The PDK used here is IHP SG13G2 with a modified .lib file: the timing, capacitance and power values were changed, while the .lef, .gds and wire RC files are unchanged. All results below are for the modified .lib, and differ from what the original PDK gives.

===== config.mk =====
export PLATFORM = ihp-sg13g2
export DESIGN_NAME = cmd_stream_controller
export DESIGN_NICKNAME = d
export VERILOG_FILES = /design/src/rtl/cmd_stream_pkg.sv /design/src/rtl/cmd_stream_controller.sv
export SDC_FILE = /design/constraint.sdc
export NUM_CORES = 1
export LEC_CHECK = 0
export ABC_AREA = 1
export ABC_CLOCK_PERIOD_IN_PS = 1500
export CAP_MARGIN = 30
export CORE_ASPECT_RATIO = 1.2
export CORE_MARGIN = 20
export CORE_UTILIZATION = 31
export DETAILED_ROUTE_END_ITERATION = 8
export DONT_BUFFER_PORTS = 1
export GPL_ROUTABILITY_DRIVEN = 0
export GPL_TIMING_DRIVEN = 1
export LIB_FILES = /design/modified/sg13g2_stdcell_typ_1p20V_25C.lib
export PLACE_DENSITY = 0.46
export SLEW_MARGIN = 20
export SYNTH_ARGS = -nofsm -noshare
export SYNTH_HDL_FRONTEND = slang
export SYNTH_SLANG_ARGS = --single-unit

===== constraint.sdc =====
create_clock -name clock -period 1.5 [get_ports clock]
set_input_delay 0.075 -clock clock [delete_from_list [all_inputs] [get_ports clock]]
set_output_delay 0.075 -clock clock [all_outputs]
set_load 0.005 [all_outputs]

===== src/rtl/cmd_stream_pkg.sv =====
// Shared types and constants for the command-stream register controller:
// FSM states, header field positions and the per-register beat-count table.
package cmd_stream_pkg;

  typedef enum logic [2:0] {
    IDLE,
    RD_SNAP,
    RD_SEND,
    WR_DATA,
    COMMIT
  } state_e;

  // Header fields are located relative to the MSB of the command word.
  localparam int HDR_DIR_FROM_MSB = 0;
  localparam int HDR_SEL_FROM_MSB = 1;

  function automatic int unsigned beat_count(input int unsigned sel);
    case (sel)
      0, 1, 2, 4, 8, 9: return 4;
      5, 6:             return 8;
      12, 13, 14:       return 5;
      default:          return 1;
    endcase
  endfunction

endpackage


===== src/rtl/cmd_stream_controller.sv =====
// Moves register contents between a narrow valid/ready command/response stream
// and a wide datapath register bank; writes commit atomically, reads use a snapshot.
module cmd_stream_controller
  import cmd_stream_pkg::*;
#(
  parameter int WORD_W   = 32,
  parameter int BUS_W    = 256,
  parameter int NUM_REGS = 16,
  parameter int SEL_W    = 4
) (
  input  logic                clock,
  input  logic                reset,
  input  logic                cmd_valid,
  output logic                cmd_ready,
  input  logic [WORD_W-1:0]   cmd_data,
  output logic                rsp_valid,
  input  logic                rsp_ready,
  output logic [WORD_W-1:0]   rsp_data,
  output logic                rsp_last,
  output logic [SEL_W-1:0]    select_read,
  output logic [NUM_REGS-1:0] write_enable,
  output logic [BUS_W-1:0]    write_bus,
  input  logic [BUS_W-1:0]    data_out
);

  localparam int BEATS = BUS_W / WORD_W;
  localparam int CNT_W = $clog2(BEATS) + 1;

  state_e              state_q, state_d;
  logic [CNT_W-1:0]    cnt_q, cnt_d;
  logic [CNT_W-1:0]    beats_q, beats_d;
  logic [BUS_W-1:0]    snap_q, snap_d;
  logic                cmd_ready_q, cmd_ready_d;
  logic                rsp_valid_q, rsp_valid_d;
  logic                rsp_last_q, rsp_last_d;
  logic [WORD_W-1:0]   rsp_data_q, rsp_data_d;
  logic [SEL_W-1:0]    select_read_q, select_read_d;
  logic [NUM_REGS-1:0] write_enable_q, write_enable_d;
  logic [BUS_W-1:0]    write_bus_q, write_bus_d;

  logic                cmd_fire;
  logic                rsp_fire;
  logic                hdr_dir;
  logic [SEL_W-1:0]    hdr_sel;
  logic [CNT_W-1:0]    cnt_nxt;
  int unsigned         hdr_beats;

  assign cmd_fire = cmd_valid & cmd_ready_q;
  assign rsp_fire = rsp_valid_q & rsp_ready;
  assign hdr_dir  = cmd_data[WORD_W-1-HDR_DIR_FROM_MSB];
  assign hdr_sel  = cmd_data[WORD_W-1-HDR_SEL_FROM_MSB -: SEL_W];
  assign cnt_nxt  = cnt_q + CNT_W'(1);

  always_comb begin
    hdr_beats = beat_count(32'(hdr_sel));
    if (hdr_beats > BEATS) hdr_beats = BEATS;
  end

  always_comb begin
    state_d        = state_q;
    cnt_d          = cnt_q;
    beats_d        = beats_q;
    snap_d         = snap_q;
    rsp_valid_d    = rsp_valid_q;
    rsp_last_d     = rsp_last_q;
    rsp_data_d     = rsp_data_q;
    select_read_d  = select_read_q;
    write_enable_d = '0;
    write_bus_d    = write_bus_q;

    case (state_q)
      IDLE: begin
        if (cmd_fire) begin
          select_read_d = hdr_sel;
          beats_d       = CNT_W'(hdr_beats);
          cnt_d         = '0;
          if (hdr_dir) begin
            write_bus_d = '0;
            state_d     = WR_DATA;
          end else begin
            state_d = RD_SNAP;
          end
        end
      end
      RD_SNAP: begin
        // select_read has been registered for a cycle, so data_out is settled here.
        snap_d      = data_out;
        rsp_valid_d = 1'b1;
        rsp_data_d  = data_out[WORD_W-1:0];
        rsp_last_d  = (beats_q == CNT_W'(1));
        state_d     = RD_SEND;
      end
      RD_SEND: begin
        if (rsp_fire) begin
          if (rsp_last_q) begin
            rsp_valid_d = 1'b0;
            rsp_last_d  = 1'b0;
            state_d     = IDLE;
          end else begin
            cnt_d      = cnt_nxt;
            rsp_data_d = snap_q[WORD_W*int'(cnt_nxt) +: WORD_W];
            rsp_last_d = (cnt_nxt == beats_q - CNT_W'(1));
          end
        end
      end
      WR_DATA: begin
        if (cmd_fire) begin
          write_bus_d[WORD_W*int'(cnt_q) +: WORD_W] = cmd_data;
          cnt_d = cnt_nxt;
          if (cnt_nxt == beats_q) begin
            write_enable_d = NUM_REGS'(1) << select_read_q;
            state_d        = COMMIT;
          end
        end
      end
      COMMIT: begin
        state_d = IDLE;
      end
      default: begin
        state_d = IDLE;
      end
    endcase

    // Registered ready follows the state being entered, so it always matches state_q.
    cmd_ready_d = (state_d == IDLE) || (state_d == WR_DATA);
  end

  always_ff @(posedge clock) begin
    if (reset) begin
      state_q        <= IDLE;
      cnt_q          <= '0;
      beats_q        <= '0;
      snap_q         <= '0;
      cmd_ready_q    <= 1'b0;
      rsp_valid_q    <= 1'b0;
      rsp_last_q     <= 1'b0;
      rsp_data_q     <= '0;
      select_read_q  <= '0;
      write_enable_q <= '0;
      write_bus_q    <= '0;
    end else begin
      state_q        <= state_d;
      cnt_q          <= cnt_d;
      beats_q        <= beats_d;
      snap_q         <= snap_d;
      cmd_ready_q    <= cmd_ready_d;
      rsp_valid_q    <= rsp_valid_d;
      rsp_last_q     <= rsp_last_d;
      rsp_data_q     <= rsp_data_d;
      select_read_q  <= select_read_d;
      write_enable_q <= write_enable_d;
      write_bus_q    <= write_bus_d;
    end
  end

  assign cmd_ready    = cmd_ready_q;
  assign rsp_valid    = rsp_valid_q;
  assign rsp_last     = rsp_last_q;
  assign rsp_data     = rsp_data_q;
  assign select_read  = select_read_q;
  assign write_enable = write_enable_q;
  assign write_bus    = write_bus_q;

endmodule


===== ihp-sg13g2_excerpts/config.mk =====
# Excerpt of ihp-sg13g2/config.mk
# The design's config.mk overrides what is set with ?=.
export DONT_USE_CELLS += \
sg13g2_lgcp_1 \
sg13g2_sighold \
sg13g2_slgcp_1 \
sg13g2_dfrbp_2
export IO_PLACER_V ?= Metal2
export IO_PLACER_H ?= Metal3
export MIN_ROUTING_LAYER    ?= Metal2
export MAX_ROUTING_LAYER    ?= Metal5

===== ihp-sg13g2_excerpts/tech.lef =====
# Excerpt of ihp-sg13g2/lef/sg13g2_tech.lef
LAYER Metal1
  TYPE ROUTING ;
  DIRECTION HORIZONTAL ;
  PITCH 0.42 ;
  WIDTH 0.16 ;
END Metal1
LAYER Metal2
  TYPE ROUTING ;
  DIRECTION VERTICAL ;
  PITCH 0.48 ;
  WIDTH 0.20 ;
END Metal2
LAYER Metal3
  TYPE ROUTING ;
  DIRECTION HORIZONTAL ;
  PITCH 0.42 ;
  WIDTH 0.20 ;
END Metal3
LAYER Metal4
  TYPE ROUTING ;
  DIRECTION VERTICAL ;
  PITCH 0.48 ;
  WIDTH 0.20 ;
END Metal4
LAYER Metal5
  TYPE ROUTING ;
  DIRECTION HORIZONTAL ;
  PITCH 0.42 ;
  WIDTH 0.20 ;
END Metal5
# Excerpt of ihp-sg13g2/lef/sg13g2_stdcell.lef
SITE CoreSite
  CLASS CORE ;
  SIZE 0.48 BY 3.78 ;
END CoreSite

===== ihp-sg13g2_excerpts/setRC.tcl =====
# Excerpt of ihp-sg13g2/setRC.tcl
# Resistance in kohm and capacitance in pF, per um of wire. Final timing uses extracted values instead.
set_layer_rc -layer Metal2 -resistance 2.53519E-03 -capacitance 1.69121E-04
set_layer_rc -layer Metal3 -resistance 1.54329E-03 -capacitance 1.82832E-04
set_layer_rc -layer Metal4 -resistance 6.31424E-04 -capacitance 1.66454E-04
set_layer_rc -layer Metal5 -resistance 6.84051E-04 -capacitance 8.57431E-05
set_wire_rc -signal -resistance 2.07259E-03 -capacitance 1.73072E-04
set_wire_rc -clock -resistance 2.48603E-03 -capacitance 1.44812E-04

===== ihp-sg13g2_excerpts/modified/cells.lib =====
/* modified .lib (not the original values) */
/* An excerpt, not the whole library; the values are the modified ones that the flow read. It holds,
   for a selection of cell families, the type with the most total area after synthesis of run 1.
   Some cells of the worst setup path after layout of run 1 are included. Delay tables are given for
   some arcs of that path, cut to the rows and columns near its slews and loads. Further tables are
   examples, with their first few index points only. Other cells, attributes and tables are omitted.
   */
/* /design/modified/sg13g2_stdcell_typ_1p20V_25C.lib (modified) */
library (sg13g2_stdcell_typ_1p20V_25C) {
  delay_model : table_lookup;
  capacitive_load_unit (1,pf);
  leakage_power_unit : "1pW";
  time_unit : "1ns";
  voltage_unit : "1V";
  nom_voltage : 1.2;
  power_lut_template (POWER_7x7ds1) {
    variable_1 : input_transition_time;
    variable_2 : total_output_net_capacitance;
  }
  lu_table_template (TIMING_DELAY_7x7ds1) {
    variable_1 : input_net_transition;
    variable_2 : total_output_net_capacitance;
  }
  power_lut_template (passive_POWER_7x1ds1) {
    variable_1 : input_transition_time;
  }
  cell (sg13g2_a21oi_1) {
    area : 9.072;
    cell_leakage_power : 140.807;
    pin (Y) {
      direction : "output";
      function : "!((A1*A2)+B1)";
      max_capacitance : 0.3;
      internal_power () {
        related_pin : "B1";
        rise_power (POWER_7x7ds1) {
          index_1 ("0.0186, 0.0966, 0.174");
          index_2 ("0.001, 0.0234, 0.039");
          values ( \
            "0.0015213, 0.00182483, 0.00179683", \
            "0.00148097, 0.00165601, 0.00168859", \
            "0.00158544, 0.00160408, 0.00164444" \
          );
        }
      }
    }
    pin (A1) {
      direction : "input";
      capacitance : 0.00337559;
      rise_capacitance : 0.00334423;
      fall_capacitance : 0.00340695;
    }
    pin (A2) {
      direction : "input";
      capacitance : 0.00341543;
      rise_capacitance : 0.00346732;
      fall_capacitance : 0.00336354;
    }
    pin (B1) {
      direction : "input";
      capacitance : 0.00322368;
      rise_capacitance : 0.00330266;
      fall_capacitance : 0.00314472;
    }
  }
  cell (sg13g2_a21oi_2) {
    area : 14.5152;
    pin (Y) {
      direction : "output";
      function : "!((A1*A2)+B1)";
      max_capacitance : 0.6;
      timing () {
        related_pin : "A2";
        timing_sense : negative_unate;
        timing_type : combinational;
        cell_rise (TIMING_DELAY_7x7ds1) {
          index_1 ("0.0966, 0.174");
          index_2 ("0.001, 0.0468, 0.078");
          values ( \
            "0.105255, 0.293267, 0.414479", \
            "0.126677, 0.330566, 0.453018" \
          );
        }
      }
    }
    pin (A1) {
      direction : "input";
      capacitance : 0.0065106;
      rise_capacitance : 0.00644908;
      fall_capacitance : 0.00657212;
    }
    pin (A2) {
      direction : "input";
      capacitance : 0.00680991;
      rise_capacitance : 0.00691192;
      fall_capacitance : 0.0067079;
    }
    pin (B1) {
      direction : "input";
      capacitance : 0.00631692;
      rise_capacitance : 0.00647545;
      fall_capacitance : 0.00615839;
    }
  }
  cell (sg13g2_and3_1) {
    area : 12.7008;
    cell_leakage_power : 142.262;
    pin (X) {
      direction : "output";
      function : "(A*B*C)";
      max_capacitance : 0.3;
      timing () {
        related_pin : "A";
        timing_sense : positive_unate;
        timing_type : combinational;
        cell_rise (TIMING_DELAY_7x7ds1) {
          index_1 ("0.0186, 0.0966, 0.174");
          index_2 ("0.001, 0.0234, 0.039");
          values ( \
            "0.100688, 0.185369, 0.234608", \
            "0.136304, 0.221556, 0.271117", \
            "0.162231, 0.249202, 0.298788" \
          );
        }
      }
    }
    pin (A) {
      direction : "input";
      capacitance : 0.00352465;
      rise_capacitance : 0.00351475;
      fall_capacitance : 0.00353453;
    }
    pin (B) {
      direction : "input";
      capacitance : 0.00349503;
      rise_capacitance : 0.00355358;
      fall_capacitance : 0.00343648;
    }
    pin (C) {
      direction : "input";
      capacitance : 0.00350625;
      rise_capacitance : 0.00358149;
      fall_capacitance : 0.00343101;
    }
  }
  cell (sg13g2_buf_1) {
    area : 7.2576;
    cell_leakage_power : 100.388;
    pin (X) {
      direction : "output";
      function : "A";
      max_capacitance : 0.3;
    }
    pin (A) {
      direction : "input";
      capacitance : 0.00276134;
      rise_capacitance : 0.00279713;
      fall_capacitance : 0.00272554;
    }
  }
  cell (sg13g2_buf_16) {
    area : 45.36;
    pin (X) {
      direction : "output";
      function : "A";
      max_capacitance : 4.8;
      timing () {
        related_pin : "A";
        timing_sense : positive_unate;
        timing_type : combinational;
        cell_fall (TIMING_DELAY_7x7ds1) {
          index_1 ("0.0186, 0.0966");
          index_2 ("0.001, 0.3744");
          values ( \
            "0.0643854, 0.132151", \
            "0.10216, 0.171246" \
          );
        }
      }
    }
    pin (A) {
      direction : "input";
      capacitance : 0.0208009;
      rise_capacitance : 0.0211497;
      fall_capacitance : 0.0204521;
    }
  }
  cell (sg13g2_dfrbpq_1) {
    area : 48.9888;
    cell_leakage_power : 581.988;
    pin (Q) {
      direction : "output";
      function : "IQ";
      max_capacitance : 0.3;
    }
    pin (CLK) {
      direction : "input";
      capacitance : 0.00379446;
      rise_capacitance : 0.00406801;
      fall_capacitance : 0.00347532;
      internal_power () {
        rise_power (passive_POWER_7x1ds1) {
          index_1 ("0.0186, 0.0966");
          values ( \
            "0.0140294, 0.0135388" \
          );
        }
      }
    }
    pin (D) {
      direction : "input";
      capacitance : 0.00194488;
      rise_capacitance : 0.00193106;
      fall_capacitance : 0.00195872;
    }
    pin (RESET_B) {
      direction : "input";
      capacitance : 0.00696872;
      rise_capacitance : 0.00698233;
      fall_capacitance : 0.00695738;
    }
    ff (IQ,IQN) {
      clear : "RESET_B'";
      clocked_on : "CLK";
      next_state : "D";
    }
  }
  cell (sg13g2_dfrbpq_2) {
    area : 50.8032;
    pin (Q) {
      direction : "output";
      function : "IQ";
      max_capacitance : 0.6;
      timing () {
        related_pin : "CLK";
        timing_sense : non_unate;
        timing_type : rising_edge;
        cell_fall (TIMING_DELAY_7x7ds1) {
          index_1 ("0.0186, 0.0966");
          index_2 ("0.001, 0.0468");
          values ( \
            "0.156788, 0.215419", \
            "0.192111, 0.250674" \
          );
        }
      }
    }
    pin (CLK) {
      direction : "input";
      capacitance : 0.00380731;
      rise_capacitance : 0.00408133;
      fall_capacitance : 0.00348762;
    }
    pin (D) {
      direction : "input";
      capacitance : 0.00194989;
      rise_capacitance : 0.00193626;
      fall_capacitance : 0.00196354;
    }
    pin (RESET_B) {
      direction : "input";
      capacitance : 0.00702909;
      rise_capacitance : 0.00704328;
      fall_capacitance : 0.00701726;
    }
    ff (IQ,IQN) {
      clear : "RESET_B'";
      clocked_on : "CLK";
      next_state : "D";
    }
  }
  cell (sg13g2_inv_1) {
    area : 5.4432;
    cell_leakage_power : 61.7431;
    pin (Y) {
      direction : "output";
      function : "!(A)";
      max_capacitance : 0.3;
      timing () {
        related_pin : "A";
        timing_sense : negative_unate;
        timing_type : combinational;
        cell_rise (TIMING_DELAY_7x7ds1) {
          index_1 ("0.0186, 0.0966");
          index_2 ("0.001, 0.0234");
          values ( \
            "0.0224155, 0.0925376", \
            "0.0434184, 0.138843" \
          );
        }
      }
    }
    pin (A) {
      direction : "input";
      capacitance : 0.00263805;
      rise_capacitance : 0.00268566;
      fall_capacitance : 0.00259045;
    }
  }
  cell (sg13g2_nand2_1) {
    area : 7.2576;
    cell_leakage_power : 101.557;
    pin (Y) {
      direction : "output";
      function : "!(A*B)";
      max_capacitance : 0.3;
      timing () {
        related_pin : "A";
        timing_sense : negative_unate;
        timing_type : combinational;
        cell_fall (TIMING_DELAY_7x7ds1) {
          index_1 ("0.0966, 0.174");
          index_2 ("0.001, 0.0234");
          values ( \
            "0.0741037, 0.231839", \
            "0.0920818, 0.281677" \
          );
        }
      }
    }
    pin (A) {
      direction : "input";
      capacitance : 0.00389601;
      rise_capacitance : 0.00395231;
      fall_capacitance : 0.0038397;
    }
    pin (B) {
      direction : "input";
      capacitance : 0.00402046;
      rise_capacitance : 0.00417964;
      fall_capacitance : 0.00386127;
    }
  }
  cell (sg13g2_nand2b_1) {
    area : 9.072;
    pin (Y) {
      direction : "output";
      function : "!(!A_N*B)";
      max_capacitance : 0.3;
      timing () {
        related_pin : "B";
        timing_sense : negative_unate;
        timing_type : combinational;
        cell_fall (TIMING_DELAY_7x7ds1) {
          index_1 ("0.0186, 0.0966, 0.174");
          index_2 ("0.001, 0.0234");
          values ( \
            "0.0529976, 0.185508", \
            "0.0856367, 0.235152", \
            "0.105596, 0.278363" \
          );
        }
      }
    }
    pin (A_N) {
      direction : "input";
      capacitance : 0.00302694;
      rise_capacitance : 0.00306734;
      fall_capacitance : 0.00298655;
    }
    pin (B) {
      direction : "input";
      capacitance : 0.00408425;
      rise_capacitance : 0.00424401;
      fall_capacitance : 0.0039245;
    }
  }
  cell (sg13g2_nor2_1) {
    area : 7.2576;
    cell_leakage_power : 72.1434;
    pin (Y) {
      direction : "output";
      function : "!(A+B)";
      max_capacitance : 0.3;
      internal_power () {
        related_pin : "B";
        rise_power (POWER_7x7ds1) {
          index_1 ("0.0186, 0.0966, 0.174");
          index_2 ("0.001, 0.0234");
          values ( \
            "0.00246908, 0.0029309", \
            "0.00237688, 0.00265092", \
            "0.0025472, 0.00262647" \
          );
        }
      }
    }
    pin (A) {
      direction : "input";
      capacitance : 0.00297987;
      rise_capacitance : 0.00295194;
      fall_capacitance : 0.0030078;
    }
    pin (B) {
      direction : "input";
      capacitance : 0.00286068;
      rise_capacitance : 0.00293291;
      fall_capacitance : 0.00278843;
    }
  }
  cell (sg13g2_nor2_2) {
    area : 10.8864;
    pin (Y) {
      direction : "output";
      function : "!(A+B)";
      max_capacitance : 0.3;
      timing () {
        related_pin : "B";
        timing_sense : negative_unate;
        timing_type : combinational;
        cell_rise (TIMING_DELAY_7x7ds1) {
          index_1 ("0.0186, 0.0966");
          index_2 ("0.001, 0.0234, 0.039, 0.0648");
          values ( \
            "0.0310609, 0.0993172, 0.144975, 0.219761", \
            "0.0515849, 0.133242, 0.179925, 0.255235" \
          );
        }
      }
    }
    pin (A) {
      direction : "input";
      capacitance : 0.00568725;
      rise_capacitance : 0.00564245;
      fall_capacitance : 0.00573206;
    }
    pin (B) {
      direction : "input";
      capacitance : 0.00549223;
      rise_capacitance : 0.0056361;
      fall_capacitance : 0.00534836;
    }
  }
  cell (sg13g2_o21ai_1) {
    area : 9.072;
    cell_leakage_power : 84.8488;
    pin (Y) {
      direction : "output";
      function : "!((A1+A2)*B1)";
      max_capacitance : 0.3;
      timing () {
        related_pin : "A1";
        timing_sense : negative_unate;
        timing_type : combinational;
        cell_rise (TIMING_DELAY_7x7ds1) {
          index_1 ("0.0186, 0.0966, 0.174");
          index_2 ("0.001, 0.0234");
          values ( \
            "0.0661731, 0.221391", \
            "0.0943948, 0.253472", \
            "0.112745, 0.280927" \
          );
        }
      }
    }
    pin (A1) {
      direction : "input";
      capacitance : 0.00316926;
      rise_capacitance : 0.00325633;
      fall_capacitance : 0.00308218;
    }
    pin (A2) {
      direction : "input";
      capacitance : 0.00314016;
      rise_capacitance : 0.00331589;
      fall_capacitance : 0.00296444;
    }
    pin (B1) {
      direction : "input";
      capacitance : 0.00301705;
      rise_capacitance : 0.00310164;
      fall_capacitance : 0.00293246;
    }
  }
  cell (sg13g2_or2_1) {
    area : 9.072;
    cell_leakage_power : 135.576;
    pin (X) {
      direction : "output";
      function : "(A+B)";
      max_capacitance : 0.3;
      timing () {
        related_pin : "A";
        timing_sense : positive_unate;
        timing_type : combinational;
        cell_rise (TIMING_DELAY_7x7ds1) {
          index_1 ("0.0186, 0.0966, 0.174");
          index_2 ("0.001, 0.0234");
          values ( \
            "0.0772224, 0.167607", \
            "0.128137, 0.219238", \
            "0.160971, 0.253264" \
          );
        }
      }
    }
    pin (A) {
      direction : "input";
      capacitance : 0.00288844;
      rise_capacitance : 0.00287738;
      fall_capacitance : 0.00289948;
    }
    pin (B) {
      direction : "input";
      capacitance : 0.00268763;
      rise_capacitance : 0.00274828;
      fall_capacitance : 0.00262697;
    }
  }
  cell (sg13g2_tiehi) {
    area : 7.2576;
    cell_leakage_power : 53.4208;
    pin (L_HI) {
      direction : "output";
      function : "1";
    }
  }
  cell (sg13g2_xnor2_1) {
    area : 14.5152;
    cell_leakage_power : 204.505;
    pin (Y) {
      direction : "output";
      function : "!(A^B)";
      max_capacitance : 0.3;
      timing () {
        related_pin : "A";
        timing_sense : non_unate;
        timing_type : combinational;
        cell_rise (TIMING_DELAY_7x7ds1) {
          index_1 ("0.0186, 0.0966");
          index_2 ("0.001, 0.0234, 0.039");
          values ( \
            "0.055484, 0.190143, 0.281874", \
            "0.0835766, 0.222955, 0.315057" \
          );
        }
      }
    }
    pin (A) {
      direction : "input";
      capacitance : 0.00601532;
      rise_capacitance : 0.00605083;
      fall_capacitance : 0.0059798;
    }
    pin (B) {
      direction : "input";
      capacitance : 0.00544449;
      rise_capacitance : 0.00546728;
      fall_capacitance : 0.0054217;
    }
  }
}

# results with the modified .lib
### Word-level counts from Yosys, hierarchy flattened

Memory sizes are Yosys's and may differ from the RTL's.
Index checks and enable logic that the tools add are counted.

| operators by class | value |
|---|---|
| add/sub/neg operators | 3 |
| $lt $le $gt $ge | 1 |
| equal/unequal tests | 13 |
| shifts and indexed selects | 4 |
| muxes and demuxes | 27 |
| bitwise gates (word level) | 5 |
| reduce and logical (&&, ||, !) cells | 13 |

Operators with widths:

| cell | count |
|---|---|
| 256-bit 2-to-1 mux | 3 |
| 256-bit case mux with 2 select lines | 1 |
| 256-bit bitwise mux | 1 |
| 32-bit by 33-bit variable shift with 256-bit output (first input constant) | 1 |
| 256-bit by 10-bit indexed part select with 32-bit output | 1 |
| 32-bit by 33-bit indexed part select with 256-bit output | 1 |
| 32-bit 2-to-1 mux | 2 |
| 32-bit case mux with 2 select lines | 1 |
| 9-bit negator with 33-bit output | 1 |
| 32-bit by 4-bit > comparator with 1-bit output (second input constant) | 1 |
| 4-bit 2-to-1 mux | 5 |
| 1-bit by 4-bit << shifter with 16-bit output (first input constant) | 1 |
| 3-bit 2-to-1 mux | 5 |
| 2-bit inequality test (second input constant) | 6 |
| 3-bit case mux with 4 select lines | 1 |
| 4-bit case mux with 3 select lines | 1 |
| 3-bit by 2-bit == test with 1-bit output (second input constant) | 3 |
| 4-bit == test | 2 |
| 3-bit zero test | 2 |
| 3-bit AND reduction | 2 |
| 5-bit AND reduction | 1 |
| 4-bit by 1-bit adder with 4-bit output (second input constant) | 1 |
| 4-bit by 1-bit == test with 1-bit output (second input constant) | 1 |
| 1-bit 2-to-1 mux | 4 |
| 12 further kinds | 18 |

| storage, ports and cells | value |
|---|---|
| flip-flop bits (word level) | 578 |
| ROM bits | 48 |
| bits of input ports | 292 |
| output and inout bits | 311 |
| word-level logic and storage cells | 78 |
| memories kept | 1 |

Memory list:

| name | words | width | rd ports | clocked after memory_dff | write ports | RTL line | source |
|---|---|---|---|---|---|---|---|
| (name not given) | 16 | 3 | 1 | 0 | 0 | cmd_stream_pkg.sv:18 | `case (sel)` |

### Longest topological paths before layout

Gate-level depths: netlist of run 1.

| depth | value |
|---|---|
| word-level depth | 7 |
| mapped depth | 15 |
| gate-level depth less buffers | 12 |

### Least setup slack after synthesis of run 1

OpenSTA, ideal clock, no wires.

| timing | value |
|---|---|
| path kind | reg2reg |
| start | reg state_q[1] |
| end | reg write_bus_q[205] (netlist: write_bus[205]) |
| library setup time | 121 ps |
| arrival | 1241 ps |
| data required time | 1379 ps |
| setup slack | 137 ps |
| stages on the path, launching flop included | 14 |
| path buffers | 4 |
| clock period less this slack | 1363 ps |
| cell sequence | dfrbpq_1 -> inv_2 -> nor2_2 -> inv_2 -> nor2_2 -> buf_8 -> nand2_2 -> or2_1 -> buf_4 -> buf_8 -> buf_8 -> nor3_2 -> nor2_1 -> nor3_2 |

| on the way | value |
|---|---|
| word-level cells in the longest chain between the ends | 3 |
| elaborated cells between the ends (all ways) | 8 |
| classes of those cells | eq/ne (4); mux (1); reduce/logical (3) |

Ends and longest elaborated chain:

| element | RTL line | source |
|---|---|---|
| from (decl) | cmd_stream_controller.sv:29 | `state_e state_q, state_d;` |
| from (signal assigned) | cmd_stream_controller.sv:142 | `state_q <= state_d;` |
| 3-bit by 2-bit == test with 1-bit output / 3-bit zero test (equally long branches) | cmd_stream_controller.sv:71 | `case (state_q)` |
| 2-bit inequality test (no line) / 2-bit nonzero test (equally long branches) | -- |  |
| 4-bit AND reduction (no line) | -- |  |
| to (signal assigned) | cmd_stream_controller.sv:152 | `write_bus_q <= write_bus_d;` |
| to (decl) | cmd_stream_controller.sv:39 | `logic [BUS_W-1:0] write_bus_q, write_bus_d;` |

Parallel ways exist; a longest one is shown, timed or not.
A chain may end at the register's enable or synchronous reset.

### Worst setup path after layout of run 1

| timing | value |
|---|---|
| start | reg cnt_q[1] |
| end | reg write_bus_q[40] (netlist: write_bus[40]) |

| on the way | value |
|---|---|
| word-level cells in the longest chain between the ends | 5 |
| elaborated cells between the ends (all ways) | 6 |
| classes of those cells | add/sub (1); shift (2); mux (3) |

Ends and longest elaborated chain:

| element | RTL line | source |
|---|---|---|
| from (decl) | cmd_stream_controller.sv:30 | `logic [CNT_W-1:0] cnt_q, cnt_d;` |
| from (signal assigned) | cmd_stream_controller.sv:143 | `cnt_q <= cnt_d;` |
| 9-bit negator with 33-bit output (*) | cmd_stream_controller.sv:108 | `write_bus_d[WORD_W*int'(cnt_q) +: WORD_W] = cmd_data;` |
| 32-bit by 33-bit indexed part select with 256-bit output / 32-bit by 33-bit variable shift with 256-bit output (equally long branches) | cmd_stream_controller.sv:108 |  |
| 256-bit bitwise mux (*) | cmd_stream_controller.sv:108 |  |
| 256-bit 2-to-1 mux (*) | cmd_stream_controller.sv:107 | `if (cmd_fire) begin` |
| 256-bit case mux with 2 select lines (*) | cmd_stream_controller.sv:71 |  |

Mark *: on every way between the ends. The rest lies on a longest branch, timed or not. The select of a mux whose other input is x is not followed.

### Use of the excerpt's cells after synthesis of run 1

Cells by type:

| cell type | count | total area (um^2) |
|---|---|---|
| dfrbpq_1 | 577 | 28266.5 |
| nor2_1 | 558 | 4049.7 |
| a21oi_1 | 405 | 3674.2 |
| o21ai_1 | 284 | 2576.4 |
| inv_1 | 382 | 2079.3 |
| buf_1 | 161 | 1168.5 |
| nand2_1 | 46 | 333.8 |
| and3_1 | 16 | 203.2 |
| nor2_2 | 13 | 141.5 |
| a21oi_2 | 3 | 43.5 |
| xnor2_1 | 3 | 43.5 |
| nand2b_1 | 2 | 18.1 |
| or2_1 | 1 | 9.1 |
| tiehi | 1 | 7.3 |
| other types (15) | 874 | 9907.3 |
| total | 3326 | 52522.1 |

### Cell delays on the worst setup path of the routed design of run 1

Extracted parasitics: loads include the wires, and delays are computed at the effective capacitance, not at the whole load.

| start of the path | value |
|---|---|
| path kind | reg2reg |
| launch clock arrival | 0.3826 ns |

Arc by arc:

| cell type | pins | transitions | wire delay to the input (ns) | input slew (ns) | fanout | load capacitance (pF) | arc delay (ns) |
|---|---|---|---|---|---|---|---|
| dfrbpq_2 | CLK->Q | rise->fall | 0.0000 | 0.0296 | 4 | 0.0316 | 0.2009 |
| nor2_2 | B->Y | fall->rise | 0.0002 | 0.0572 | 4 | 0.0355 | 0.1518 |
| nand2_1 | A->Y | rise->fall | 0.0004 | 0.1610 | 2 | 0.0111 | 0.1721 |
| a21oi_2 | A2->Y | fall->rise | 0.0000 | 0.1354 | 1 | 0.0049 | 0.1325 |
| nand2b_1 | B->Y | rise->fall | 0.0000 | 0.0757 | 1 | 0.0110 | 0.1414 |
| buf_8 | A->X | fall->fall | 0.0001 | 0.1104 | 8 | 0.1177 | 0.1442 |
| buf_16 | A->X | fall->fall | 0.0101 | 0.0670 | 6 | 0.0706 | 0.1000 |
| buf_4 | A->X | fall->fall | 0.0022 | 0.0304 | 6 | 0.0366 | 0.0945 |
| nor3_1 | C->Y | fall->rise | 0.0004 | 0.0423 | 1 | 0.0033 | 0.0835 |
| nor2_1 | B->Y | rise->fall | 0.0000 | 0.0910 | 1 | 0.0041 | 0.0519 |
| nor3_1 | C->Y | fall->rise | 0.0000 | 0.0392 | 1 | 0.0042 | 0.0901 |

| at the end point | value |
|---|---|
| arrival | 1.7588 ns |
| data required time | 1.7527 ns |
| setup slack | -0.0061 ns |

# results with the modified .lib
==> results of run 1 <==
==> layout by cell type (no fill, tap or decap), drive strengths merged, types with 34 or more instances in the layout <==
master       synthesis  layout
buf                289     726
tiehi                1     577
dfrbpq             577     577
nor2               571     571
nor3               512     512
a21oi              408     408
inv                400     400
dlygate4sd3          0     294
o21ai              284     284
nor2b               93      93
a22oi               79      79
nand2               50      50
nor4                34      34
==> power groups by stage <==
| stage | Combinational [mW] | Clock [mW] | Sequential, mW |
|---|---|---|---|
| after CTS | 12.1 | 14.0 | 31.6 |
| after detailed placement | 11.3 | 0 | 31.9 |
| after global placement | 11.3 | 0 | 31.9 |
| after global routing | 14.3 | 14.6 | 31.8 |
| after floorplan | 6.26 | 0 | 31.1 |
| final | 13.1 | 13.9 | 31.6 |
==> per-stage QoR <==
step / cells / setup slack [ns]
finish: 4633 / -0.00614
global route: 4633 / -0.174
CTS: 4586 / -0.0551
detailed placement: 4187 / -0.420
global placement: 4183 / -0.518
floorplan: 3902 / 0.137
==> state kept, by name, indices dropped and copies added (netlist names) <==
| name | flops |
|---|---|
| beats_q | 3 |
| cmd_ready | 1 |
| cnt_q | 4 |
| rsp_data | 32 |
| rsp_last | 1 |
| rsp_valid | 1 |
| select_read | 4 |
| snap_q | 256 |
| state_q | 3 |
| write_bus | 256 |
| write_enable | 16 |
==> layout make-up <==
class / count / area (um^2)
Sequential cell: 577 / 28300
Tie cell: 577 / 4190
Clock buffer: 99 / 4460
Inverter: 400 / 2300
Timing Repair Buffer: 921 / 13200
Multi-Input combinational cell: 2059 / 20400
Fill cell: 10100 / 94600
==> path summary, 6_finish.rpt <==
path,slack [ns],to
max,-0.006,write_bus[40]
min,0.02,write_bus[183]
max reg2reg,-0.006,write_bus[40]
min reg2reg,0.30,snap_q[34]
==> synth_stat cells, drive strengths merged <==
master / number
inv: 400
nor3: 512
a21oi: 408
or2: 1
tiehi: 1
dfrbpq: 577
a21o: 1
a22oi: 79
nand2: 50
a221oi: 1
buf: 289
nand3: 4
nand2b: 2
nor2: 571
o21ai: 284
nor2b: 93
xnor2: 3
and3: 16
nor4: 34
==> routing by layer <==
layer | wire, um | vias to the layer above
Metal3 | 69100 | 479
Metal4 | 4880 | 2
Metal2 | 88500 | 12200
Metal5 | 4 | -
Metal1 | - | 13500
==> worst register-to-register path, stage delays in order (launching register included) <==
cell and delay (ns):
dfrbpq_2 0.20, nor2_2 0.15, nand2_1 0.17, a21oi_2 0.13, nand2b_1 0.14, buf_8 0.14
buf_16 0.11, buf_4 0.10, nor3_1 0.08, nor2_1 0.05, nor3_1 0.09
==> what timing repair did <==
item,4_1_cts,5_1_grt
pin swaps,14,35
gates resized for setup,84,308
setup buffers,21,34
endpoints found under the hold margin,469,111
hold buffers,281,16
gates cloned,0,1
setup endpoints to repair,149,564
==> cells by family after synthesis <==
family | Yosys count | synth area share
XOR/XNOR | 3 | 0.000829
buffers and inverters | 689 | 0.0989
flip-flops | 577 | 0.538
AO/OA/AOI/OAI | 773 | 0.137
other | 1 | 0.000138
AND/OR/NAND/NOR | 1283 | 0.225
==> results.sh, run 1 <==
export IMPL_cpMostUsedCell="nor3_1"
export IMPL_design_core_area_um2=167000
export IMPL_diodes=0
export IMPL_synth_area_leaders="dfrbpq_1 (54%), nor2_1 (7.7%), a21oi_1 (7.0%)"
export IMPL_power_mw=58.6
export IMPL_cp_start_kind="register"
export IMPL_cts_sinks=577
export IMPL_area_growth_pct=38.6
export IMPL_placed_cell_area_um2=60500
export IMPL_max_stage_delay_ns=0.20
export IMPL_hold_depth=2
export IMPL_p_comb_frac=0.224
export IMPL_fin_crit_sh=1.00
export IMPL_die_height_um=491
export IMPL_route_detailed_drc=0
export IMPL_drive_gt1_frac=0.199
export IMPL_hp_start="reset"
export IMPL_first_global_vias=26400
export IMPL_synth_warnings=1
export IMPL_dr_total_vias=26200
export IMPL_period_minus_slack_ns=1.51
export IMPL_synth_area_per_cell_um2=15.8
export IMPL_rsz0062_at_grt="true"
export IMPL_rows=118
export IMPL_slowest_stage="dfrbpq_2"
export IMPL_critical_path_class="reg -> reg"
export IMPL_cts_tree="done"
export IMPL_fp_dieW_um=416
export IMPL_worstSkewPairLatency_ns=0.38
export IMPL_ys_ff_latch=577
export IMPL_cp_end_kind="register"
export IMPL_die_area_um2=204000
export IMPL_worstMarginPinSlew_ns=0.500
export IMPL_startpoint="cnt_q[1]"
export IMPL_reg2reg_depth=10
export IMPL_drv_fanout=5
export IMPL_synth_top_area_share=0.538
export IMPL_maxSlewHeadroom=0.800
export IMPL_drt_vias_per_instance=5.66
export IMPL_cts_made_buffers=90
export IMPL_grtUsageTotal=0.0992
export IMPL_overflow=0
export IMPL_dp_hpwl_um=127000
export IMPL_critical_path_depth=10
export IMPL_crit_required_ns=1.75
export IMPL_max_freq_mhz=664
export IMPL_worst_path_max_fanout=8
export IMPL_clockBufferDepth=3
export IMPL_worst_slack_ns=-0.00614
export IMPL_finalSetupTns_ns=-0.0158
export IMPL_floorplan_initialDensity=0.314
export IMPL_grt_use_metal2=0.250
export IMPL_clk_pin_slew_ns=0.03
export IMPL_cellLeakagePower_nw=5940
export IMPL_drv_cap=0
export IMPL_crit_chain="nor2_2 -> nand2_1 -> a21oi_2 -> nand2b_1 -> buf_8 -> buf_16 -> buf_4 -> nor3_1 -> nor2_1 -> nor3_1"
export IMPL_status="finished with violations"
export IMPL_synth_largest_area_cell="dfrbpq_1"
export IMPL_antenna_found_initial=0
export IMPL_syn_inst=3326
export IMPL_p_switching_mw=15.0
export IMPL_grt_max_degree=301
export IMPL_final_util=0.435
export IMPL_power_frac_seq=0.539
export IMPL_pwr_density_cell_nw_per_um2=804
export IMPL_hold_viol=0
export IMPL_ios=603
export IMPL_drt_total_wl_um=162000
export IMPL_grt_util_metal3=0.152
export IMPL_crit_arrival_ns=1.76
export IMPL_busiest_layer="Metal2"
export IMPL_clkPwrFrac=0.237
export IMPL_grtUsagemetal4=0.00336
export IMPL_rr_startpoint="cnt_q[1]"
export IMPL_worstPathBufferInverterCount=3
export IMPL_clockRootBuffer="buf_16"
export IMPL_violations="fanout limit, setup timing"
export IMPL_cts_htree_levels=4
export IMPL_syn_area_um2=52500
export IMPL_drt_iter0_markers=1552
export IMPL_taps=0
export IMPL_postRouteAntennaNets=0
export IMPL_port_buffers=0
export IMPL_fin_nets=4918
export IMPL_whs_ns=0.0208
export IMPL_design_area_um2=72800
export IMPL_first_pass_iters=4
export IMPL_internal_power_mw=43.6
export IMPL_finalClockSkew_ns=0.0123
export IMPL_setup_viol=5
export IMPL_hp_class="in -> reg"
export IMPL_vdd_ir_drop_max_uv=21600
export IMPL_drv_slew=0
export IMPL_crit_family="simple AND/OR/NAND/NOR gates"
export IMPL_p_sw_frac=0.256
export IMPL_ys_seq_area_frac=0.538
export IMPL_ys_types=29
export IMPL_grt_pass1_wl_um=224000
export IMPL_wl_per_cell_um=35.1
(Power assumes the default switching activity.)
==> run 2, diff against run 1 <==
--- a/config.mk
+++ b/config.mk
@@ -6,7 +6,7 @@
 export NUM_CORES = 1
 export LEC_CHECK = 0
 export ABC_AREA = 1
-export ABC_CLOCK_PERIOD_IN_PS = 1500
+export ABC_CLOCK_PERIOD_IN_PS = 1700
 export CAP_MARGIN = 30
 export CORE_ASPECT_RATIO = 1.2
 export CORE_MARGIN = 20
@@ -16,7 +16,7 @@
 export GPL_ROUTABILITY_DRIVEN = 0
 export GPL_TIMING_DRIVEN = 1
 export LIB_FILES = /design/modified/sg13g2_stdcell_typ_1p20V_25C.lib
-export PLACE_DENSITY = 0.46
+export PLACE_DENSITY = 0.44
 export SLEW_MARGIN = 20
 export SYNTH_ARGS = -nofsm -noshare
 export SYNTH_HDL_FRONTEND = slang
==> constraint.sdc (replaced) <==
create_clock -name clock -period 1.7 [get_ports clock]
set_input_delay 0.085 -clock clock [delete_from_list [all_inputs] [get_ports clock]]
set_output_delay 0.085 -clock clock [all_outputs]
set_load 0.005 [all_outputs]
# results with the modified .lib
==> run 2 against run 1 <==
Effect of this change:
- the run ends with hold timing, fanout limit unresolved
- setup slack improved by 0.10 ns
- combinational power fell by 26%
- flip-flop and latch count unchanged
- power fell by 15%
- maximum frequency down 6.0%
- sequential power down 12%
- via count down 2.2%
- hold slack got worse by 0.12 ns
- final area down 6.2%
- die area is the same
- routed wire length down 0.43%
==> results.sh, run 2 (synthesis gave the netlist of run 1 again) <==
export IMPL_drt_iter0_markers=1392
export IMPL_finalSetupTns_ns=0
export IMPL_cellLeakagePower_nw=6080
export IMPL_cp_start_kind="register"
export IMPL_violations="hold timing, fanout limit"
export IMPL_cts_htree_levels=4
export IMPL_dr_total_vias=25700
export IMPL_dp_cells=4104
export IMPL_grtUsageTotal=0.100
export IMPL_nFillCells=10500
export IMPL_setup_viol=0
export IMPL_first_pass_iters=4
export IMPL_fp_dieW_um=416
export IMPL_drv_slew=0
export IMPL_cts_sinks=577
export IMPL_area_growth_pct=30.1
export IMPL_antenna_found_initial=0
export IMPL_drive_gt1_frac=0.125
export IMPL_worst_path_max_fanout=8
export IMPL_design_core_area_um2=167000
export IMPL_max_stage_delay_ns=0.19
export IMPL_critical_path_class="reg -> reg"
export IMPL_cts_tree="done"
export IMPL_rows=118
export IMPL_final_util=0.408
export IMPL_whs_ns=-0.103
export IMPL_final_common_cell="tiehi"
export IMPL_grt_pass1_wl_um=224000
export IMPL_status="finished with violations"
export IMPL_power_mw=49.8
export IMPL_first_global_vias=26100
export IMPL_finalClockSkew_ns=0.00988
export IMPL_clockBufferDepth=3
export IMPL_instances_no_fill=4511
export IMPL_dp_hpwl_um=128000
export IMPL_slowest_stage="dfrbpq_1"
export IMPL_route_detailed_drc=0
export IMPL_drt_vias_per_instance=5.69
export IMPL_fin_nets=4796
export IMPL_clockRootBuffer="buf_16"
export IMPL_crit_arrival_ns=1.87
export IMPL_drv_fanout=4
export IMPL_ios=603
export IMPL_crit_required_ns=1.97
export IMPL_fin_crit_sh=0.942
export IMPL_cpMostUsedCell="buf_2"
export IMPL_hp_class="in -> reg"
export IMPL_rsz0062_at_grt="true"
export IMPL_overflow=0
export IMPL_layout_common_cells="tiehi (577), dfrbpq_1 (575), nor2_1 (553), a21oi_1 (401), inv_1 (379)"
export IMPL_period_minus_slack_ns=1.60
export IMPL_postRouteAntennaNets=0
export IMPL_clk_pin_slew_ns=0.03
export IMPL_die_height_um=491
export IMPL_taps=0
export IMPL_port_buffers=0
export IMPL_drt_total_wl_um=162000
export IMPL_hold_viol=32
export IMPL_drv_cap=0
export IMPL_worstSkewPairLatency_ns=0.38
export IMPL_worstMarginPinSlew_ns=0.685
export IMPL_max_freq_mhz=624
export IMPL_crit_chain="inv_2 -> nor2_2 -> buf_2 -> nand2_1 -> buf_2 -> nor2_2 -> nor2_1 -> inv_1 -> o21ai_1 -> buf_4 -> buf_4 -> buf_2 -> a21oi_2 -> nor2b_2"
export IMPL_cp_end_kind="register"
export IMPL_pwr_density_cell_nw_per_um2=729
export IMPL_floorplan_initialDensity=0.314
export IMPL_die_area_um2=204000
export IMPL_grt_max_degree=301
export IMPL_maxSlewHeadroom=0.727
export IMPL_diodes=0
export IMPL_wl_per_cell_um=35.9
export IMPL_cts_made_buffers=90
export IMPL_vdd_ir_drop_max_uv=9640
## run 2: changes by cell type in the layout (fill, tap and decap cells not counted), sizes merged
cell,delta
dlygate4sd3,-3
buf,-119
## run 2: timing repair
action                                  CTS  global route
pin swaps                                 1             4
endpoints found under the hold margin   435            95
gates resized for setup                  12            61
setup buffers                             2            12
endpoints found under the setup margin   18           467
hold buffers                            281            13
cloned                                    0             0
## run 2: metrics by stage
stage / setup slack [ns] / area [um^2]
floorplan: 0.337 / 56700
global placement: -0.229 / 58500
detailed placement: -0.239 / 58500
CTS: -0.00559 / 67700
global route: -0.309 / 68300
finish: 0.0984 / 68300
## run 2: worst paths after layout
path | from | to | slack (ns) | cells after the start
worst max-delay path | state_q[1] | rsp_data[2] | 0.1 | 14
worst min-delay path | reset | write_bus[77] | -0.10 | 2
worst min register to register | snap_q[102] | snap_q[102] | 0.30 | 2
worst max register to register | state_q[1] | rsp_data[2] | 0.1 | 14
## run 2: power by group
group          internal (mW)  switching, mW
Clock                   6.97           5.28
Combinational           3.36           6.29
Sequential              26.8           1.11
## run 2: area by class of cell
| type | instances | area, um^2 | share of cell area |
|---|---|---|---|
| Timing Repair Buffer | 799 | 9930 | 0.145 |
| Inverter | 400 | 2250 | 0.0330 |
| Tie cell | 577 | 4190 | 0.0613 |
| Sequential cell | 577 | 28300 | 0.414 |
| Clock buffer | 99 | 4460 | 0.0653 |
| Multi-Input combinational cell | 2059 | 19200 | 0.281 |
## run 2: worst max-delay path: cells and delay by family, from the launching register on
kind / cells / cell delay [ns]
buf+inv: 7 / 0.67
simple gates: 5 / 0.42
flops: 1 / 0.19
compound gates: 2 / 0.20
## run 2: layer usage
| metal | wire, um | vias to the layer above | GRT usage |
|---|---|---|---|
| Metal5 | 37 | - | 0 |
| Metal4 | 4060 | 4 | 0.00178 |
| Metal3 | 67900 | 478 | 0.151 |
| Metal2 | 89700 | 11900 | 0.257 |
| Metal1 | - | 13300 | - |
